This run uses the IHP SG13G2 PDK with a modified .lib file. The gates' delay, capacitance and power values were changed, so the results differ from those of the original IHP SG13G2. The other PDK files (.lef, .gds, wire RC) are unchanged.

$ cat src/rtl/cacheline_burst_responder_if.sv
// ---------------------------------------------------------------------------
// cacheline_burst_responder_if
//
// Purpose: groups the two buses handled by the cache-line burst responder.
//   - Cache side (pmem_*): a line-fill or line-writeback request with a
//     256-bit line and a one-cycle completion strobe.
//   - Memory side (burst_*): a 4-beat, 64-bit burst with a per-beat
//     response/accept strobe.
//
// Signals:
//   pmem_read      cache line-fill request
//   pmem_write     cache line-writeback request
//   pmem_address   32-bit line address from the cache
//   pmem_wdata     256-bit writeback line
//   pmem_rdata     256-bit assembled fill line (to cache)
//   pmem_resp      one-cycle completion strobe (to cache)
//   burst_read     memory read burst request
//   burst_write    memory write burst request
//   burst_address  32-bit burst base address
//   burst_wdata    64-bit current write beat
//   burst_rdata    64-bit current read beat (from memory)
//   burst_resp     memory accepts/returns one beat this cycle
//
// Modports:
//   slave  - the responder's view (takes cache requests, drives the burst bus)
//   master - the environment's view (cache + memory model)
// ---------------------------------------------------------------------------
interface cacheline_burst_responder_if;
  logic         pmem_read;
  logic         pmem_write;
  logic [31:0]  pmem_address;
  logic [255:0] pmem_wdata;
  logic [255:0] pmem_rdata;
  logic         pmem_resp;

  logic         burst_read;
  logic         burst_write;
  logic [31:0]  burst_address;
  logic [63:0]  burst_wdata;
  logic [63:0]  burst_rdata;
  logic         burst_resp;

  modport slave (
    input  pmem_read,
    input  pmem_write,
    input  pmem_address,
    input  pmem_wdata,
    output pmem_rdata,
    output pmem_resp,
    output burst_read,
    output burst_write,
    output burst_address,
    output burst_wdata,
    input  burst_rdata,
    input  burst_resp
  );

  modport master (
    output pmem_read,
    output pmem_write,
    output pmem_address,
    output pmem_wdata,
    input  pmem_rdata,
    input  pmem_resp,
    input  burst_read,
    input  burst_write,
    input  burst_address,
    input  burst_wdata,
    output burst_rdata,
    output burst_resp
  );
endinterface

$ cat src/rtl/cacheline_burst_responder.sv
// ---------------------------------------------------------------------------
// cacheline_burst_responder
//
// Purpose: converts a 256-bit cache line request into a 4-beat x 64-bit
// memory burst. A fill (pmem_read) collects four read beats into pmem_rdata;
// a writeback (pmem_write) streams the latched line out as four write beats.
// Completion is signalled by a single-cycle pmem_resp, after which the block
// returns to IDLE.
//
// Ports:
//   clk   - single clock, all state changes on the rising edge
//   rst   - asynchronous, active-high reset
//   bus   - cacheline_burst_responder_if.slave (cache + memory buses)
//
// Parameters:
//   BEATS - 64-bit beats per line; the line is 256 bits, so this is 4.
//
// All outputs are decoded from registered state only; nothing on the input
// side of the bus reaches an output combinationally.
// ---------------------------------------------------------------------------
module cacheline_burst_responder #(
  parameter int BEATS = 4
) (
  input  logic                        clk,
  input  logic                        rst,
  cacheline_burst_responder_if.slave  bus
);

  localparam int BEAT_W = 64;
  localparam int CNT_W  = $clog2(BEATS);
  // Byte offset within a 32-byte line; these address bits are forced to 0.
  localparam int OFFS_W = $clog2(BEATS * BEAT_W / 8);
  localparam logic [CNT_W-1:0] LAST_BEAT = CNT_W'(BEATS - 1);

  typedef enum logic [1:0] {
    ST_IDLE  = 2'd0,
    ST_READ  = 2'd1,
    ST_WRITE = 2'd2,
    ST_DONE  = 2'd3
  } state_t;

  state_t                         state_q, state_d;
  logic [CNT_W-1:0]               cnt_q, cnt_d;
  logic [31:0]                    addr_q, addr_d;
  logic [BEATS-1:0][BEAT_W-1:0]   wline_q, wline_d;
  logic [BEATS-1:0][BEAT_W-1:0]   rdata_q, rdata_d;

  logic                           beat_accept;
  logic [BEATS-1:0]               rbeat_we;
  logic [31:0]                    line_addr;

  // The low address bits only select a byte inside the line and are dropped.
  logic addr_offset_unused;
  assign addr_offset_unused = ^bus.pmem_address[OFFS_W-1:0];

  assign line_addr = {bus.pmem_address[31:OFFS_W], {OFFS_W{1'b0}}};

  // A beat only counts while a burst is actually in flight; stray responses
  // in IDLE or DONE are ignored.
  assign beat_accept = bus.burst_resp &&
                       ((state_q == ST_READ) || (state_q == ST_WRITE));

  // -------------------------------------------------------------------------
  // Read-beat capture: each 64-bit slot of the fill line has its own write
  // enable, selected by the beat counter. Slots not being written hold, so
  // the previous fill line survives writebacks untouched.
  // -------------------------------------------------------------------------
  generate
    for (genvar gi = 0; gi < BEATS; gi++) begin : g_rbeat
      assign rbeat_we[gi] = (state_q == ST_READ) && bus.burst_resp &&
                            (cnt_q == CNT_W'(gi));
      assign rdata_d[gi]  = rbeat_we[gi] ? bus.burst_rdata : rdata_q[gi];
    end
  endgenerate

  // -------------------------------------------------------------------------
  // Next-state and request latching.
  // -------------------------------------------------------------------------
  always_comb begin
    state_d = state_q;
    cnt_d   = cnt_q;
    addr_d  = addr_q;
    wline_d = wline_q;

    unique case (state_q)
      ST_IDLE: begin
        // Writeback has priority over fill when both are requested.
        if (bus.pmem_write) begin
          state_d = ST_WRITE;
          addr_d  = line_addr;
          wline_d = bus.pmem_wdata;
          cnt_d   = '0;
        end else if (bus.pmem_read) begin
          state_d = ST_READ;
          addr_d  = line_addr;
          cnt_d   = '0;
        end
      end

      ST_READ,
      ST_WRITE: begin
        if (beat_accept) begin
          // The counter is exactly log2(BEATS) wide, so it wraps to 0
          // on the last beat without any explicit clear.
          cnt_d = cnt_q + 1'b1;
          if (cnt_q == LAST_BEAT) begin
            state_d = ST_DONE;
          end
        end
      end

      ST_DONE: begin
        state_d = ST_IDLE;
      end

      default: begin
        state_d = ST_IDLE;
      end
    endcase
  end

  // -------------------------------------------------------------------------
  // State registers. Reset is asynchronous so a burst in progress is dropped
  // immediately, without waiting for a clock edge.
  // -------------------------------------------------------------------------
  always_ff @(posedge clk or posedge rst) begin
    if (rst) begin
      state_q <= ST_IDLE;
      cnt_q   <= '0;
      addr_q  <= '0;
      wline_q <= '0;
      rdata_q <= '0;
    end else begin
      state_q <= state_d;
      cnt_q   <= cnt_d;
      addr_q  <= addr_d;
      wline_q <= wline_d;
      rdata_q <= rdata_d;
    end
  end

  // -------------------------------------------------------------------------
  // Output decode (registered state only).
  // -------------------------------------------------------------------------
  assign bus.burst_read    = (state_q == ST_READ);
  assign bus.burst_write   = (state_q == ST_WRITE);
  assign bus.burst_address = ((state_q == ST_READ) || (state_q == ST_WRITE)) ?
                             addr_q : '0;
  assign bus.burst_wdata   = (state_q == ST_WRITE) ? wline_q[cnt_q] : '0;
  assign bus.pmem_resp     = (state_q == ST_DONE);
  assign bus.pmem_rdata    = rdata_q;

endmodule

$ cat src/flat_wrapper.sv
// flat-port wrapper written by rule: the top's interface ports become plain ports
module cacheline_burst_responder_flat 
#(
  parameter int BEATS = 4
)
  (clk, rst, bus_pmem_read, bus_pmem_write, bus_pmem_address, bus_pmem_wdata, bus_pmem_rdata, bus_pmem_resp, bus_burst_read, bus_burst_write, bus_burst_address, bus_burst_wdata, bus_burst_rdata, bus_burst_resp);
  cacheline_burst_responder_if bus_i ();
  input  logic clk;
  input  logic rst;
  input wire logic [$bits(bus_i.pmem_read)-1:0] bus_pmem_read;
  input wire logic [$bits(bus_i.pmem_write)-1:0] bus_pmem_write;
  input wire logic [$bits(bus_i.pmem_address)-1:0] bus_pmem_address;
  input wire logic [$bits(bus_i.pmem_wdata)-1:0] bus_pmem_wdata;
  output wire logic [$bits(bus_i.pmem_rdata)-1:0] bus_pmem_rdata;
  output wire logic [$bits(bus_i.pmem_resp)-1:0] bus_pmem_resp;
  output wire logic [$bits(bus_i.burst_read)-1:0] bus_burst_read;
  output wire logic [$bits(bus_i.burst_write)-1:0] bus_burst_write;
  output wire logic [$bits(bus_i.burst_address)-1:0] bus_burst_address;
  output wire logic [$bits(bus_i.burst_wdata)-1:0] bus_burst_wdata;
  input wire logic [$bits(bus_i.burst_rdata)-1:0] bus_burst_rdata;
  input wire logic [$bits(bus_i.burst_resp)-1:0] bus_burst_resp;
  assign bus_i.pmem_read = bus_pmem_read;
  assign bus_i.pmem_write = bus_pmem_write;
  assign bus_i.pmem_address = bus_pmem_address;
  assign bus_i.pmem_wdata = bus_pmem_wdata;
  assign bus_pmem_rdata = bus_i.pmem_rdata;
  assign bus_pmem_resp = bus_i.pmem_resp;
  assign bus_burst_read = bus_i.burst_read;
  assign bus_burst_write = bus_i.burst_write;
  assign bus_burst_address = bus_i.burst_address;
  assign bus_burst_wdata = bus_i.burst_wdata;
  assign bus_i.burst_rdata = bus_burst_rdata;
  assign bus_i.burst_resp = bus_burst_resp;
  cacheline_burst_responder #(.BEATS(BEATS)) u_core (.clk(clk), .rst(rst), .bus(bus_i));
endmodule
$ cat config.mk
export PLATFORM = ihp-sg13g2
export DESIGN_NAME = cacheline_burst_responder_flat
export DESIGN_NICKNAME = d
export VERILOG_FILES = /design/src/rtl/cacheline_burst_responder_if.sv /design/src/rtl/cacheline_burst_responder.sv /design/src/flat_wrapper.sv
export SDC_FILE = /design/constraint.sdc
export NUM_CORES = 1
export LEC_CHECK = 0
export CORE_AREA = 20 20 395 398
export CTS_CLUSTER_SIZE = 5
export DETAILED_ROUTE_END_ITERATION = 6
export DIE_AREA = 0 0 415 418
export DONT_BUFFER_PORTS = 1
export LIB_FILES = /design/modified/sg13g2_stdcell_typ_1p20V_25C.lib
export MAX_ROUTING_LAYER = Metal4
export PLACE_DENSITY = 0.42
export RECOVER_POWER = 50
export SLEW_MARGIN = 20
export SYNTH_ARGS = -nofsm -noshare
export SYNTH_HDL_FRONTEND = slang
export SYNTH_SLANG_ARGS = --single-unit
$ cat constraint.sdc
create_clock -name clk -period 24 [get_ports clk]
set_clock_uncertainty 0.1 [all_clocks]
set_input_delay 7.2 -clock clk [delete_from_list [all_inputs] [get_ports clk]]
set_output_delay 7.2 -clock clk [all_outputs]
set_load 0.01 [all_outputs]
$ cat ihp-sg13g2_excerpts/config.mk
# From ihp-sg13g2/config.mk (excerpt)
# A value set with ?= is a default, which the design's own settings replace.
export DONT_USE_CELLS += \
sg13g2_lgcp_1 \
sg13g2_sighold \
sg13g2_slgcp_1 \
sg13g2_dfrbp_2
export MIN_ROUTING_LAYER    ?= Metal2
export MAX_ROUTING_LAYER    ?= Metal5
$ cat ihp-sg13g2_excerpts/tech.lef
# From ihp-sg13g2/lef/sg13g2_tech.lef (excerpt)
LAYER Metal1
  TYPE ROUTING ;
  DIRECTION HORIZONTAL ;
  PITCH 0.42 ;
  WIDTH 0.16 ;
END Metal1
LAYER Metal2
  TYPE ROUTING ;
  DIRECTION VERTICAL ;
  PITCH 0.48 ;
  WIDTH 0.20 ;
END Metal2
LAYER Metal3
  TYPE ROUTING ;
  DIRECTION HORIZONTAL ;
  PITCH 0.42 ;
  WIDTH 0.20 ;
END Metal3
LAYER Metal4
  TYPE ROUTING ;
  DIRECTION VERTICAL ;
  PITCH 0.48 ;
  WIDTH 0.20 ;
END Metal4
LAYER Metal5
  TYPE ROUTING ;
  DIRECTION HORIZONTAL ;
  PITCH 0.42 ;
  WIDTH 0.20 ;
END Metal5
# From ihp-sg13g2/lef/sg13g2_stdcell.lef (excerpt)
SITE CoreSite
  CLASS CORE ;
  SIZE 0.48 BY 3.78 ;
END CoreSite
$ cat ihp-sg13g2_excerpts/setRC.tcl
# From ihp-sg13g2/setRC.tcl (excerpt)
# kohm/um and pF/um, for estimates until the routed wires are extracted.
set_layer_rc -layer Metal2 -resistance 2.53519E-03 -capacitance 1.69121E-04
set_layer_rc -layer Metal3 -resistance 1.54329E-03 -capacitance 1.82832E-04
set_layer_rc -layer Metal4 -resistance 6.31424E-04 -capacitance 1.66454E-04
set_layer_rc -layer Metal5 -resistance 6.84051E-04 -capacitance 8.57431E-05
set_wire_rc -signal -resistance 2.07259E-03 -capacitance 1.73072E-04
set_wire_rc -clock -resistance 2.48603E-03 -capacitance 1.44812E-04
$ cat ihp-sg13g2_excerpts/modified/cells.lib
/* Modified .lib (not the original IHP SG13G2 values) */
/* An excerpt, not the whole library; the values are the modified ones that the flow read. It holds,
   for a selection of cell families, the type with the most instances after synthesis of the first
   run. Some cells of the worst setup path after layout of the first run are included. Some of that
   path's arcs have their delay table, with only the index points near the path's slews and loads.
   Where several tables fit an arc's edges, the slowest sets its delay; tables that set no delay on
   this path are left out. The other tables are samples, cut to their first index points. Everything
   else is left out. */
/* /design/modified/sg13g2_stdcell_typ_1p20V_25C.lib (modified) */
library (sg13g2_stdcell_typ_1p20V_25C) {
  delay_model : table_lookup;
  capacitive_load_unit (1,pf);
  leakage_power_unit : "1pW";
  time_unit : "1ns";
  voltage_unit : "1V";
  nom_voltage : 1.2;
  power_lut_template (POWER_7x7ds1) {
    variable_1 : input_transition_time;
    variable_2 : total_output_net_capacitance;
  }
  lu_table_template (TIMING_DELAY_7x7ds1) {
    variable_1 : input_net_transition;
    variable_2 : total_output_net_capacitance;
  }
  power_lut_template (passive_POWER_7x1ds1) {
    variable_1 : input_transition_time;
  }
  cell (sg13g2_a221oi_1) {
    area : 14.5152;
    cell_leakage_power : 186.27;
    pin (Y) {
      direction : "output";
      function : "!((A1*A2)+(B1*B2)+C1)";
      max_capacitance : 0.3;
      timing () {
        related_pin : "A1";
        timing_sense : negative_unate;
        timing_type : combinational;
        cell_rise (TIMING_DELAY_7x7ds1) {
          index_1 ("0.0186, 0.0966");
          index_2 ("0.001, 0.0234");
          values ( \
            "0.166592, 0.479466", \
            "0.210814, 0.526968" \
          );
        }
      }
    }
    pin (A1) {
      direction : "input";
      capacitance : 0.0024919;
    }
    pin (A2) {
      direction : "input";
      capacitance : 0.00252207;
    }
    pin (B1) {
      direction : "input";
      capacitance : 0.00245661;
    }
    pin (B2) {
      direction : "input";
      capacitance : 0.0025373;
    }
    pin (C1) {
      direction : "input";
      capacitance : 0.00239896;
    }
  }
  cell (sg13g2_and2_1) {
    area : 9.072;
    cell_leakage_power : 196.782;
    pin (X) {
      direction : "output";
      function : "(A*B)";
      max_capacitance : 0.3;
      timing () {
        related_pin : "B";
        timing_sense : positive_unate;
        timing_type : combinational;
        cell_fall (TIMING_DELAY_7x7ds1) {
          index_1 ("0.0186, 0.0966");
          index_2 ("0.001, 0.0234, 0.039");
          values ( \
            "0.0577581, 0.110887, 0.143837", \
            "0.0915239, 0.145716, 0.178801" \
          );
        }
      }
    }
    pin (A) {
      direction : "input";
      capacitance : 0.0020849;
    }
    pin (B) {
      direction : "input";
      capacitance : 0.00207962;
    }
  }
  cell (sg13g2_buf_1) {
    area : 7.2576;
    pin (X) {
      direction : "output";
      function : "A";
      max_capacitance : 0.3;
      timing () {
        related_pin : "A";
        timing_sense : positive_unate;
        timing_type : combinational;
        cell_rise (TIMING_DELAY_7x7ds1) {
          index_1 ("0.0966, 0.174, 0.3294, 0.6408");
          index_2 ("0.039, 0.0648, 0.108, 0.18");
          values ( \
            "0.287384, 0.394388, 0.573686, 0.871912", \
            "0.319371, 0.426556, 0.605613, 0.904291", \
            "0.366817, 0.473518, 0.652365, 0.950754", \
            "0.435254, 0.541819, 0.720002, 1.0182" \
          );
        }
      }
    }
    pin (A) {
      direction : "input";
      capacitance : 0.0026029;
    }
  }
  cell (sg13g2_buf_8) {
    area : 23.5872;
    cell_leakage_power : 644.202;
    pin (X) {
      direction : "output";
      function : "A";
      max_capacitance : 2.4;
      internal_power () {
        related_pin : "A";
        rise_power (POWER_7x7ds1) {
          index_1 ("0.0186, 0.0966");
          index_2 ("0.001, 0.1872, 0.312");
          values ( \
            "0.061633, 0.0686819, 0.0690385", \
            "0.0604189, 0.0652965, 0.066983" \
          );
        }
      }
    }
    pin (A) {
      direction : "input";
      capacitance : 0.00985065;
    }
  }
  cell (sg13g2_dfrbpq_1) {
    area : 48.9888;
    cell_leakage_power : 597.304;
    pin (Q) {
      direction : "output";
      function : "IQ";
      max_capacitance : 0.3;
      timing () {
        related_pin : "CLK";
        timing_sense : non_unate;
        timing_type : rising_edge;
        cell_rise (TIMING_DELAY_7x7ds1) {
          index_1 ("0.0186, 0.0966, 0.174");
          index_2 ("0.0648, 0.108");
          values ( \
            "0.336742, 0.456284", \
            "0.374646, 0.494267", \
            "0.400172, 0.519756" \
          );
        }
      }
    }
    pin (CLK) {
      direction : "input";
      capacitance : 0.00265889;
      internal_power () {
        rise_power (passive_POWER_7x1ds1) {
          index_1 ("0.0186, 0.0966");
          values ( \
            "0.0125934, 0.012153" \
          );
        }
      }
    }
    pin (D) {
      direction : "input";
      capacitance : 0.00136284;
    }
    pin (RESET_B) {
      direction : "input";
      capacitance : 0.00488319;
    }
    ff (IQ,IQN) {
      clear : "RESET_B'";
      clocked_on : "CLK";
      next_state : "D";
    }
  }
  cell (sg13g2_inv_1) {
    area : 5.4432;
    cell_leakage_power : 110.256;
    pin (Y) {
      direction : "output";
      function : "!(A)";
      max_capacitance : 0.3;
      timing () {
        related_pin : "A";
        timing_sense : negative_unate;
        timing_type : combinational;
        cell_rise (TIMING_DELAY_7x7ds1) {
          index_1 ("0.0186, 0.0966");
          index_2 ("0.001, 0.0234, 0.039");
          values ( \
            "0.0337261, 0.139231, 0.210145", \
            "0.0653268, 0.208902, 0.282641" \
          );
        }
      }
    }
    pin (A) {
      direction : "input";
      capacitance : 0.00329757;
    }
  }
  cell (sg13g2_mux2_1) {
    area : 18.144;
    cell_leakage_power : 470.507;
    pin (X) {
      direction : "output";
      function : "(!S*A0)+(S*A1)";
      max_capacitance : 0.3;
      internal_power () {
        related_pin : "S";
        rise_power (POWER_7x7ds1) {
          index_1 ("0.0186, 0.0966, 0.174");
          index_2 ("0.001, 0.0234");
          values ( \
            "0.0087137, 0.00907908", \
            "0.00862601, 0.00897286", \
            "0.00859606, 0.00887494" \
          );
        }
      }
    }
    pin (A0) {
      direction : "input";
      capacitance : 0.00239127;
    }
    pin (A1) {
      direction : "input";
      capacitance : 0.00248076;
    }
    pin (S) {
      direction : "input";
      capacitance : 0.00434327;
    }
  }
  cell (sg13g2_mux4_1) {
    area : 38.1024;
    pin (X) {
      direction : "output";
      function : "(A0*(!S0*!S1))+(A1*(S0*!S1))+(A2*(!S0*S1))+(A3*(S0*S1))";
      max_capacitance : 0.3;
      timing () {
        related_pin : "S0";
        timing_sense : negative_unate;
        timing_type : combinational;
        when : "(A2 * !A3 * S1)";
        cell_fall (TIMING_DELAY_7x7ds1) {
          index_1 ("0.3294, 0.6408, 1.263");
          index_2 ("0.001, 0.0234, 0.039");
          values ( \
            "0.477925, 0.607569, 0.671541", \
            "0.567314, 0.697389, 0.761148", \
            "0.697111, 0.82805, 0.892373" \
          );
        }
      }
    }
    pin (A0) {
      direction : "input";
      capacitance : 0.00239286;
    }
    pin (A1) {
      direction : "input";
      capacitance : 0.00237338;
    }
    pin (A2) {
      direction : "input";
      capacitance : 0.0023917;
    }
    pin (A3) {
      direction : "input";
      capacitance : 0.00244482;
    }
    pin (S0) {
      direction : "input";
      capacitance : 0.00709395;
    }
    pin (S1) {
      direction : "input";
      capacitance : 0.00431552;
    }
  }
  cell (sg13g2_nand2b_1) {
    area : 9.072;
    cell_leakage_power : 123.473;
    pin (Y) {
      direction : "output";
      function : "!(!A_N*B)";
      max_capacitance : 0.3;
      timing () {
        related_pin : "A_N";
        timing_sense : positive_unate;
        timing_type : combinational;
        cell_rise (TIMING_DELAY_7x7ds1) {
          index_1 ("0.0186, 0.0966");
          index_2 ("0.001, 0.0234");
          values ( \
            "0.0494854, 0.111685", \
            "0.081169, 0.143911" \
          );
        }
      }
    }
    pin (A_N) {
      direction : "input";
      capacitance : 0.00206281;
    }
    pin (B) {
      direction : "input";
      capacitance : 0.00278334;
    }
  }
  cell (sg13g2_nor3_2) {
    area : 16.3296;
    cell_leakage_power : 163.425;
    pin (Y) {
      direction : "output";
      function : "!(A+B+C)";
      max_capacitance : 0.6;
      timing () {
        related_pin : "A";
        timing_sense : negative_unate;
        timing_type : combinational;
        cell_rise (TIMING_DELAY_7x7ds1) {
          index_1 ("0.0186, 0.0966, 0.174");
          index_2 ("0.001, 0.0468, 0.078");
          values ( \
            "0.0886719, 0.348632, 0.523023", \
            "0.120511, 0.383376, 0.558399", \
            "0.139414, 0.410982, 0.586055" \
          );
        }
      }
    }
    pin (A) {
      direction : "input";
      capacitance : 0.00673884;
    }
    pin (B) {
      direction : "input";
      capacitance : 0.00672961;
    }
    pin (C) {
      direction : "input";
      capacitance : 0.00651906;
    }
  }
  cell (sg13g2_o21ai_1) {
    area : 9.072;
    cell_leakage_power : 154.501;
    pin (Y) {
      direction : "output";
      function : "!((A1+A2)*B1)";
      max_capacitance : 0.3;
      timing () {
        related_pin : "A1";
        timing_sense : negative_unate;
        timing_type : combinational;
        cell_rise (TIMING_DELAY_7x7ds1) {
          index_1 ("0.0186, 0.0966, 0.174");
          index_2 ("0.001, 0.0234");
          values ( \
            "0.0688467, 0.230336", \
            "0.0982087, 0.263713", \
            "0.117301, 0.292278" \
          );
        }
      }
    }
    pin (A1) {
      direction : "input";
      capacitance : 0.00330412;
    }
    pin (A2) {
      direction : "input";
      capacitance : 0.00327379;
    }
    pin (B1) {
      direction : "input";
      capacitance : 0.00314544;
    }
  }
  cell (sg13g2_or2_1) {
    area : 9.072;
    cell_leakage_power : 125.236;
    pin (X) {
      direction : "output";
      function : "(A+B)";
      max_capacitance : 0.3;
      timing () {
        related_pin : "A";
        timing_sense : positive_unate;
        timing_type : combinational;
        cell_rise (TIMING_DELAY_7x7ds1) {
          index_1 ("0.0186, 0.0966");
          index_2 ("0.001, 0.0234");
          values ( \
            "0.0721494, 0.156596", \
            "0.119719, 0.204836" \
          );
        }
      }
    }
    pin (A) {
      direction : "input";
      capacitance : 0.00214781;
    }
    pin (B) {
      direction : "input";
      capacitance : 0.00199849;
    }
  }
  cell (sg13g2_tielo) {
    area : 7.2576;
    cell_leakage_power : 58.4265;
    pin (L_LO) {
      direction : "output";
      function : "0";
    }
  }
  cell (sg13g2_xor2_1) {
    area : 14.5152;
    cell_leakage_power : 205.147;
    pin (X) {
      direction : "output";
      function : "(A^B)";
      max_capacitance : 0.3;
      timing () {
        related_pin : "A";
        timing_sense : non_unate;
        timing_type : combinational;
        cell_rise (TIMING_DELAY_7x7ds1) {
          index_1 ("0.0186, 0.0966");
          index_2 ("0.001, 0.0234, 0.039");
          values ( \
            "0.0968982, 0.314601, 0.463704", \
            "0.14411, 0.369216, 0.518805" \
          );
        }
      }
    }
    pin (A) {
      direction : "input";
      capacitance : 0.00517074;
    }
    pin (B) {
      direction : "input";
      capacitance : 0.00462205;
    }
  }
}
# results with the modified .lib
== After elaboration in Yosys (flattened, before gate mapping) ==
Index checks and enable logic that the tools add are counted.
Word-level totals
  bits in registers: 548
  bits of input ports: 357
  output and inout bits: 355
  word-level logic and storage cells: 53
Cells by class
  add/sub/neg operators: 1
  magnitude comparators: 1
  equality and inequality tests: 9
  mux-type cells: 15
  reductions and logical operators: 16
Operator list (count)
  64-bit binary-select mux with 2-bit select: 1
  64-bit two-way mux: 2
  32-bit two-way mux: 3
  2-bit two-way mux: 7
  2-bit equality test, second input constant: 4
  1-bit logical AND: 6
  2-bit one-hot mux with 3 select lines: 1
  3-bit AND reduction: 2
  2-bit by 1-bit equality test with 1-bit output, second input constant: 2
  2-bit zero test: 2
  2-bit by 1-bit != test with 1-bit output, second input constant: 2
  2-bit one-hot mux with 2 select lines: 1
  2-bit AND reduction: 2
  2-bit nonzero test: 2
  2-bit by 3-bit less-than comparator with 1-bit output, second input constant: 1
  3-bit != test, second input constant: 1
  2-bit by 1-bit adder with 2-bit output, second input constant: 1
  2-bit OR reduction: 1
  1-bit logical OR: 1

== Logic depth before layout (Yosys ltp) ==
Gate-level depths: netlist of the first run.
  word-level depth: 5
  gate-level depth with buffers: 7
  depth with buffers taken out: 3

== Worst setup path after synthesis of the first run ==
Ideal clock, no wire load.
  path type: register to output
  start point: register u_core.cnt_q[0]
  end point: output bus_burst_wdata[35]
  arrival: 1.309 ns
  required time: 16.700 ns
  setup slack: 15.391 ns
  cell stages (with the launch flop): 6
  path buffers: 3
  cells stage by stage: dfrbpq_1 > buf_8 > buf_8 > buf_2 > mux4_1 > and2_1
Between the ends
  cells in the longest elaborated chain, start to end: 3
Ends and longest elaborated chain
  start: declaration: line cacheline_burst_responder.sv:43  | logic [CNT_W-1:0] cnt_q, cnt_d;
  start signal: assignment: line cacheline_burst_responder.sv:135  | cnt_q <= cnt_d;
  64-bit binary-select mux with 2-bit select: line cacheline_burst_responder.sv:149  | assign bus.burst_wdata = (state_q == ST_WRITE) ? wline_q[cnt_q] : '0;
  64-bit two-way mux (implied by the code): line cacheline_burst_responder.sv:149
  64-bit two-way mux: line cacheline_burst_responder.sv:149
  end: declaration: line flat_wrapper.sv:19  | output wire logic [$bits(bus_i.burst_wdata)-1:0] bus_burst_wdata;
Every way passes these cells. The select of a mux whose other input is x is not followed.

== Worst setup path after layout of the first run ==
  start point: register u_core.cnt_q[0]
  end point: output bus_burst_wdata[13]
The elaborated chain is that of the path after synthesis.

== Use of the excerpt's cells after synthesis of the first run ==
Cells by type
  dfrbpq_1: count 543, total area 26600.9 um^2
  mux2_1: count 539, total area 9779.6 um^2
  and2_1: count 93, total area 843.7 um^2
  mux4_1: count 64, total area 2438.6 um^2
  buf_8: count 53, total area 1250.1 um^2
  buf_1: count 9, total area 65.3 um^2
  nor3_2: count 4, total area 65.3 um^2
  inv_1: count 4, total area 21.8 um^2
  a221oi_1: count 3, total area 43.5 um^2
  nand2b_1: count 2, total area 18.1 um^2
  o21ai_1: count 2, total area 18.1 um^2
  xor2_1: count 1, total area 14.5 um^2
  or2_1: count 1, total area 9.1 um^2
  tielo: count 1, total area 7.3 um^2
  types not in the excerpt (11): count 49, total area 638.7 um^2
  all cells: count 1368, total area 41814.7 um^2

== Cell delays on the worst setup path of the routed design of the first run ==
Loads are pin plus wire capacitance. Wire resistance can move a delay away from a plain table lookup.
Start of the path
  path type: register to output
  launch clock arrival: 0.5707 ns
Arcs
  dfrbpq_1: pins CLK->Q, edges rise->rise, wire delay to the input 0.0000 ns, slew at the input 0.0348 ns, fanout 7, output load 0.0744 pF, cell delay 0.3692 ns, output arrival 0.9399 ns
  buf_1: pins A->X, edges rise->rise, wire delay to the input 0.0000 ns, slew at the input 0.3042 ns, fanout 7, output load 0.0555 pF, cell delay 0.4264 ns, output arrival 1.3663 ns
  buf_1: pins A->X, edges rise->rise, wire delay to the input 0.0004 ns, slew at the input 0.3444 ns, fanout 8, output load 0.0572 pF, cell delay 0.4441 ns, output arrival 1.8108 ns
  buf_1: pins A->X, edges rise->rise, wire delay to the input 0.0019 ns, slew at the input 0.3543 ns, fanout 7, output load 0.0810 pF, cell delay 0.5443 ns, output arrival 2.3570 ns
  buf_1: pins A->X, edges rise->rise, wire delay to the input 0.0028 ns, slew at the input 0.4961 ns, fanout 7, output load 0.0830 pF, cell delay 0.5833 ns, output arrival 2.9432 ns
  mux4_1: pins S0->X, edges rise->fall, wire delay to the input 0.0037 ns, slew at the input 0.5086 ns, fanout 1, output load 0.0060 pF, cell delay 0.5586 ns, output arrival 3.5054 ns
  and2_1: pins B->X, edges fall->fall, wire delay to the input 0.0001 ns, slew at the input 0.0912 ns, fanout 1, output load 0.0177 pF, cell delay 0.1294 ns, output arrival 3.6349 ns
At the end point
  arrival: 3.6353 ns
  required time: 16.7000 ns
  setup slack: 13.0647 ns

# results with the modified .lib
==> flow_summary.yaml, run 1 <==
status:
  status: "complete, but fails checks"
  violations: "max-fanout violations"
clock_tree:
  cts_tree: "built"
  postCtsSetupBuffers: 0
  htree_levels: 4
  cts.path.max_buffers: 3
  path_clk_slew_ns: 0.04
  cts-hold-fix-buffers: 0
  cts_resized: 0
  cts_sinks: 543
  clk_latency_ns: 0.57
  clockRootBuffer: "buf_16"
  cts_buffers: 126
grt:
  antenna_found_initial: 0
  grt.overflow.total: 0
  grt_max_degree: 17
  grt_pass1_wl_um: 138000
  grt_pass1_vias: 13700
  track_usage_pct: 10.3
synthesis:
  yosysMostFrequentCell: "dfrbpq_1"
  synth_cell_type_count: 25
  ys_ff_latch: 543
  synth_area_um2: 41800
  yosysTopAreaCellShare_pct: 63.6
  yosysWarnings: 1
  netlist_top_cells_count: "543 x dfrbpq_1, 539 x mux2_1, 93 x and2_1"
  synth_flop_cell: "dfrbpq_1"
  ys_top_cells_by_area: "dfrbpq_1 64%, mux2_1 23%, mux4_1 5.8%, buf_8 3.0%, and2_1 2.0%"
  ys_seq_area_share_pct: 63.6
  synth_area_leader_cell: "dfrbpq_1"
  avgSynthCellArea_um2: 30.6
  postSynthCellCount: 1368
die:
  num_tap_cells: 0
  die_x_um: 415
  initial_utilization_pct: 29.8
  die_y_um: 418
  fp.dieArea_um2: 173000
  ios: 712
  rows: 99
  core_um2: 140000
final_layout:
  utilization_pct: 33.8
  drive_gt1_share_pct: 8.16
  syn_to_final_growth_pct: 13.1
  multi_input_area_um2: 13300
  instances_no_fill: 1606
  fin_nets: 1961
  antennaDiodeCount: 0
  area.sequential_um2: 26600
  fillers: 8387
job:
  cap_viol_max_count: 0
setup_path:
  startpoint_type: "register"
  reg2reg_depth: 9
  path_class: "reg -> out"
  worstReg2RegStart: "u_core.cnt_q[0]$_DFFE_PP0P_"
  path_max_fanout: 8
  cp.required_ns: 16.70
  worstSetupStartpoint: "u_core.cnt_q[0]$_DFFE_PP0P_"
  crit_arrival_ns: 3.64
  critPathCaptureType: "output pin"
power_and_ir_drop:
  power_mw: 4.57
  max-vdd-ir-drop_mv: 1.13
  leakagePower_nw: 6440
  power_density_nw_per_um2: 96.6
placement:
  portBuffers: 0
  placed_cells: 1476
  dp_hpwl_um: 83100
  place_congestion: 0.757
timing:
  finalSetupTns_ns: 0
  period_share_pct: 45.6
  whs_ns: 0.255
  slew_headroom_pct: 53.3
  rsz0062_at_grt: "false"
  slew_viol_final: 0
  finalHoldViolCount: 0
  drv_fanout: 1
  worstMarginPinSlew_ns: 1.17
  setup_viol: 0
  clock.fmax_mhz: 91.4
  fin_crit_ns: 10.94
worst_hold_path:
  holdCritStartpoint: "u_core.cnt_q[1]$_DFFE_PP0P_"
  holdCritPathClass: "reg -> reg"
  whs_path_depth: 2
drt:
  first_iter_violations: 329
  routed_wl_um: 102000
  ant_nets: 0
  drc: 0
  vias_per_cell: 7.24
  drt_pre_antenna_iters: 4
  wire_per_inst_um: 63.8
  vias: 11600
-- logic make-up after synthesis --
kind of cell	share of synthesized area, %
other cells	0.0174
xor+xnor	0.0347
mux	29.2
buf+inv	4.44
simple gates	2.50
flops	63.6
compound gates	0.169
-- report_power, final --
group	switching [mW]	internal (mW)
clock network	0.342	1.29
registers	0.208	2.01
logic	0.273	0.434
-- per-layer routing --
layer	vias to the layer above	routed length, µm	part of all wire [%]	GRT usage [%]
Metal3	48	55100	54	14.4
Metal1	5929	-	-	-
Metal2	5656	46900	46	15.3
Metal5	-	0	0	-
Metal4	0	548	0.53	0.0740
-- layout make-up --
cell class,count,area share (%)
clock inverters,1,0.0153
tie cells,5,0.0767
multi-input cells,723,28.2
inverters,5,0.0614
clock buffers,129,12.4
repair buffers,200,3.07
flip-flops and latches,543,56.2
-- through the flow --
| stage | instance area (µm²) | setup WS (ns) |
|---|---|---|
| 2_1_floorplan | 41800 | 2.17 |
| 3_3_place_gp | 41500 | 12.94 |
| 3_5_place_dp | 41500 | 12.86 |
| 4_1_cts | 47300 | 12.83 |
| 5_1_grt | 47300 | 12.72 |
| 6_report | 47300 | 13.06 |
-- path summary, 6_finish.rpt --
check,slack (ns),to
max,13.06,bus_burst_wdata[13]
min,0.25,u_core.state_q[0]$_DFFE_PP0P_
max reg2reg,19.38,u_core.bus.pmem_rdata[77]$_DFFE_PP0P_
min reg2reg,0.25,u_core.state_q[0]$_DFFE_PP0P_
max in group asynchronous,13.66,u_core.wline_q[22]$_DFFE_PP0P_
min in group asynchronous,6.89,u_core.bus.pmem_rdata[23]$_DFFE_PP0P_
-- state kept, by name (all words and copies together), names as in the netlist --
signal                 flops
u_core.state_q             2
u_core.cnt_q               2
u_core.addr_q             27
u_core.wline_q           256
u_core.bus.pmem_rdata    256
-- layout by cell type, fill, tap and decap left out, drive strengths merged, types with 3 or more instances in the layout --
cell type	instances
dfrbpq	543
mux2	539
buf	329
and2	93
mux4	64
inv	6
nor3	5
tielo	5
nor2	4
nor2b	3
a221oi	3
-- critical path, stage by stage, from the launching register on --
cell,delay [ns]
dfrbpq_1,0.37
buf_1,0.43
buf_1,0.44
buf_1,0.54
buf_1,0.58
mux4_1,0.56
and2_1,0.13
Power figures use the tool's default switching activity.
==> run 2, diff against run 1 <==
--- a/config.mk
+++ b/config.mk
@@ -12,7 +12,7 @@
 export DONT_BUFFER_PORTS = 1
 export LIB_FILES = /design/modified/sg13g2_stdcell_typ_1p20V_25C.lib
 export MAX_ROUTING_LAYER = Metal4
-export PLACE_DENSITY = 0.42
+export PLACE_DENSITY = 0.44
 export RECOVER_POWER = 50
 export SLEW_MARGIN = 20
 export SYNTH_ARGS = -nofsm -noshare
==> constraint.sdc (replaced) <==
create_clock -name clk -period 8.97 [get_ports clk]
set_clock_uncertainty 0.1 [all_clocks]
set_input_delay 2.691 -clock clk [delete_from_list [all_inputs] [get_ports clk]]
set_output_delay 2.691 -clock clk [all_outputs]
set_load 0.01 [all_outputs]
# results with the modified .lib
==> run 2 against run 1 <==
The run still ends with max-fanout violations unresolved. Combinational power rose to 2.7 times the previous value. Hold slack better by 0.023 ns. First-iteration DRC count up 22%. Global-route usage about the same. Largest cell class unchanged.
==> flow_summary.yaml, run 2 (synthesis results as in run 1) <==
status:
  status: "complete, but fails checks"
  violations: "max-fanout violations"
timing:
  fin_crit_ns: 5.99
  period_share_pct: 66.8
  clock.fmax_mhz: 167
  rsz0062_at_grt: "false"
  setup_viol: 0
  slew_viol_final: 0
  slew_headroom_pct: 48.0
  finalSetupTns_ns: 0
  drv_fanout: 1
  finalHoldViolCount: 0
  worstMarginPinSlew_ns: 1.30
grt:
  grt_pass1_wl_um: 138000
  antenna_found_initial: 0
  grt.overflow.total: 0
  grt_max_degree: 17
  track_usage_pct: 10.3
  grt_pass1_vias: 13700
setup_path:
  cp_slowest_stage_delay_ns: 0.65
  cp_common_cell: "buf_1"
  startpoint_type: "register"
  crit_family: "buffers and inverters"
  worstPathCellList: "buf_1 -> buf_1 -> buf_1 -> mux4_1 -> and2_1"
  path_class: "reg -> out"
  critPathCaptureType: "output pin"
  path_max_fanout: 8
  reg2reg_depth: 8
  cp_slowest_cell: "buf_1"
  cp.depth: 5
  crit_buf_inv: 3
  cp.required_ns: 6.18
  crit_arrival_ns: 3.20
power_and_ir_drop:
  combPwrFrac_pct: 15.6
  p_int_mw: 10.0
  max-vdd-ir-drop_mv: 2.55
  leakagePower_nw: 6430
  swShare_pct: 18.0
  pwr-share-clk_pct: 35.7
  power_density_nw_per_um2: 258
  pwr-share-seq_pct: 48.7
  switchingPower_mw: 2.19
die:
  die_x_um: 415
  fp.dieArea_um2: 173000
  initial_utilization_pct: 29.8
  die_y_um: 418
  ios: 712
  num_tap_cells: 0
  rows: 99
  core_um2: 140000
final_layout:
  layout_commonest_cell: "dfrbpq_1"
  antennaDiodeCount: 0
  final_cell_mix: "543 x dfrbpq_1, 539 x mux2_1, 215 x buf_1"
  fin_nets: 1977
  syn_to_final_growth_pct: 13.4
  drive_gt1_share_pct: 8.14
  fillers: 8387
  instances_no_fill: 1622
drt:
  drc: 0
  vias: 11700
  wl_metal2_um: 47600
  routed_wl_um: 102000
  first_iter_violations: 403
  wire_per_inst_um: 62.9
  drt_pre_antenna_iters: 4
  vias_per_cell: 7.22
  dr_wl_metal3_um: 54200
  ant_nets: 0
  wl_metal4_um: 157
clock_tree:
  path_clk_slew_ns: 0.03
  cts_resized: 0
  cts_buffers: 126
  postCtsSetupBuffers: 0
  cts-hold-fix-buffers: 0
  cts_tree: "built"
  clockRootBuffer: "buf_16"
  cts.path.max_buffers: 3
  cts_sinks: 543
  clk_latency_ns: 0.58
  htree_levels: 4
worst_hold_path:
  whs_path_depth: 1
  holdCritPathClass: "reg -> reg"
job:
  cap_viol_max_count: 0
placement:
  place_congestion: 0.755
  placed_cells: 1492
  dp_hpwl_um: 82500
  portBuffers: 0
[run 2: cell types whose count changed in the layout (fill, tap and decap cells not counted)]
cell and change:
buf_1 +15, buf_2 +1
[run 2: routing by layer]
layer	up-vias	global-route usage [%]	share of wire, %
Metal1	5950	-	-
Metal4	0	0	0.15
Metal3	10	14.2	53
Metal2	5752	15.6	47
Metal5	-	-	0
[run 2: worst paths after layout]
check / startpoint / to / slack [ns]
setup / recovery: u_core.cnt_q[0]$_DFFE_PP0P_ / bus_burst_wdata[12] / 2.98
hold / removal: u_core.addr_q[31]$_DFFE_PP0P_ / u_core.addr_q[31]$_DFFE_PP0P_ / 0.28
setup reg to reg: u_core.cnt_q[1]$_DFFE_PP0P_ / u_core.bus.pmem_rdata[204]$_DFFE_PP0P_ / 4.94
hold reg to reg: u_core.addr_q[31]$_DFFE_PP0P_ / u_core.addr_q[31]$_DFFE_PP0P_ / 0.28
max in group asynchronous: rst / u_core.wline_q[215]$_DFFE_PP0P_ / 4.01
min in group asynchronous: rst / u_core.bus.pmem_rdata[34]$_DFFE_PP0P_ / 2.64
[run 2: cell type report]
class                           instances  area, µm²  area share (%)
Clock buffer                          129       5850            12.3
Clock inverter                          1       7.26          0.0153
Inverter                                5       29.0          0.0612
Multi-Input combinational cell        723      13300            28.1
Sequential cell                       543      26600            56.1
Tie cell                                5       36.3          0.0765
Timing Repair Buffer                  216       1570            3.31
[run 2: power by group through the flow]
stage	registers (mW)	clock network (mW)	logic [mW]
2_1_floorplan	5.77	0	1.68
3_3_place_gp	6.00	0	1.94
3_5_place_dp	6.00	0	1.94
4_1_cts	5.96	4.40	1.95
5_1_grt	6.04	4.50	2.08
6_report	5.94	4.36	1.90
[run 2: through the flow]
step | power (mW) | util [%] | area [µm²] | hold slack [ns] | setup slack [ns]
after floorplan | 7.45 | - | 41800 | 0.252 | 2.33
after global placement | 7.94 | 29.7 | 41600 | 0.272 | 3.13
after detailed placement | 7.95 | 29.7 | 41600 | 0.268 | 3.03
after CTS | 12.3 | 33.9 | 47500 | 0.283 | 2.82
after global routing | 12.6 | 33.8 | 47400 | 0.287 | 2.67
final | 12.2 | 33.8 | 47400 | 0.278 | 2.98
[run 2: worst reg2reg max path, stage by stage (launching register included)]
cell      delay, ns
dfrbpq_1       0.31
buf_1          0.49
buf_1          0.40
inv_2          0.18
nor3_1         0.74
buf_1          0.46
buf_1          0.40
buf_1          0.44
mux2_1         0.38
==> run 3, diff against run 2 <==
==> constraint.sdc (replaced) <==
create_clock -name clk -period 5 [get_ports clk]
set_clock_uncertainty 0.1 [all_clocks]
set_input_delay 1.5 -clock clk [delete_from_list [all_inputs] [get_ports clk]]
set_output_delay 1.5 -clock clk [all_outputs]
set_load 0.01 [all_outputs]
# results with the modified .lib
==> run 3 against run 2 <==
The run still ends with max-fanout violations unresolved. Power increased by 80%. Clock power increased by 80%. Sequential cell count unchanged. Cell area increased by 0.24%. Global-route usage about the same. Highest routed layer unchanged. Critical path depth increased by 1. Die area unchanged. Count of clock-buffer cells in the layout unchanged. Utilization increased by 0.080 points. Non-clock buffer count increased by 5. Combinational power increased by 80%.
==> flow_summary.yaml, run 3 (synthesis results as in run 1) <==
final_layout:
  syn_to_final_growth_pct: 13.7
  instances_no_fill: 1627
  antennaDiodeCount: 0
  fillers: 8299
  fin_area_um2: 47500
  layout_commonest_cell: "dfrbpq_1"
  utilization_pct: 33.9
  fin_nets: 1982
  drive_gt1_share_pct: 8.97
  final_cell_mix: "543 x dfrbpq_1, 539 x mux2_1, 207 x buf_1"
die:
  initial_utilization_pct: 29.8
  die_x_um: 415
  core_um2: 140000
  fp.dieArea_um2: 173000
  num_tap_cells: 0
  die_y_um: 418
  ios: 712
  rows: 99
drt:
  vias: 11800
  vias_per_cell: 7.25
  drt_pre_antenna_iters: 4
  routed_wl_um: 102000
  first_iter_violations: 376
  drc: 0
  wl_metal2_um: 47300
  wire_per_inst_um: 62.8
  dr_wl_metal3_um: 54500
  wl_metal4_um: 397
  ant_nets: 0
clock_tree:
  clockRootBuffer: "buf_16"
  cts.path.max_buffers: 3
  cts_sinks: 543
  cts_tree: "built"
  cts_buffers: 126
  cts-hold-fix-buffers: 0
  postCtsSetupBuffers: 0
  htree_levels: 4
  clk_latency_ns: 0.57
  path_clk_slew_ns: 0.03
  cts_resized: 0
worst_hold_path:
  holdCritStartpoint: "u_core.addr_q[12]$_DFFE_PP0P_"
  holdPathEnd: "u_core.addr_q[12]$_DFFE_PP0P_"
  whs_path_depth: 1
  holdCritPathClass: "reg -> reg"
job:
  cap_viol_max_count: 0
placement:
  place_congestion: 0.766
  place_ws_ns: 1.10
  dpl_cell_area_um2: 41800
  dp_hpwl_um: 82900
  placed_cells: 1497
  portBuffers: 0
grt:
  grt_max_degree: 17
  antenna_found_initial: 0
  track_usage_pct: 10.3
  grt_pass1_vias: 13700
  grt_pass1_wl_um: 139000
  grt.overflow.total: 0
power_and_ir_drop:
  max-vdd-ir-drop_mv: 4.89
  leakagePower_nw: 6450
  power_density_nw_per_um2: 462
  power_mw: 21.9
timing:
  drv_fanout: 1
  fin_ws_ns: 0.711
  setup_viol: 0
  rsz0062_at_grt: "false"
  period_share_pct: 85.8
  finalHoldViolCount: 0
  fin_crit_ns: 4.29
  slew_headroom_pct: 59.0
  clock.fmax_mhz: 233
  finalSetupTns_ns: 0
  slew_viol_final: 0
  whs_ns: 0.277
  worstMarginPinSlew_ns: 1.03
setup_path:
  rrSetupSlack_ns: 1.46
  path_max_fanout: 8
  path_class: "reg -> out"
  crit_arrival_ns: 2.69
  startpoint_type: "register"
  reg2reg_to: "u_core.bus.pmem_rdata[167]$_DFFE_PP0P_"
  worstReg2RegStart: "u_core.cnt_q[1]$_DFFE_PP0P_"
  reg2reg_depth: 8
  cp.required_ns: 3.40
  critPathCaptureType: "output pin"
status:
  violations: "max-fanout violations"
  status: "complete, but fails checks"
run 3: layer usage:
| metal | share of wire [%] | global-route usage, % |
|---|---|---|
| Metal2 | 46 | 15.7 |
| Metal3 | 53 | 14.2 |
| Metal4 | 0.39 | 0.0119 |
| Metal5 | 0 | - |
run 3: report_power, final:
group	switching (mW)	internal, mW
clock	1.64	6.20
sequential	0.997	9.67
combinational	1.32	2.10
run 3: critical path: stages (launching register included):
cell and delay, ns:
dfrbpq_1 0.19, buf_1 0.21, nor2b_1 0.66, buf_1 0.40, buf_1 0.25, buf_1 0.25
and2_1 0.16
run 3: worst max-delay path by stage:
stage | endpoint | from | cells after the start | slack [ns]
after floorplan | u_core.addr_q[10]$_DFFE_PP0P_ | rst | 1 | 1.34
after global placement | u_core.bus.pmem_rdata[94]$_DFFE_PP0P_ | bus_burst_resp | 5 | 1.11
after detailed placement | u_core.bus.pmem_rdata[227]$_DFFE_PP0P_ | bus_burst_resp | 5 | 1.10
after CTS | bus_burst_wdata[19] | u_core.state_q[0]$_DFFE_PP0P_ | 6 | 0.48
after global routing | bus_burst_wdata[16] | u_core.state_q[0]$_DFFE_PP0P_ | 6 | 0.25
final | bus_burst_wdata[19] | u_core.state_q[0]$_DFFE_PP0P_ | 6 | 0.71
run 3: area by class of cell:
type | instances | area [µm²] | share of cell area (%)
timing repair buffer | 221 | 1670 | 3.51
clock inverter | 1 | 7.26 | 0.0153
clock buffer | 129 | 5850 | 12.3
multi-input combinational | 723 | 13300 | 28.1
tie | 5 | 36.3 | 0.0764
sequential | 543 | 26600 | 56.0
inverter | 5 | 27.2 | 0.0573
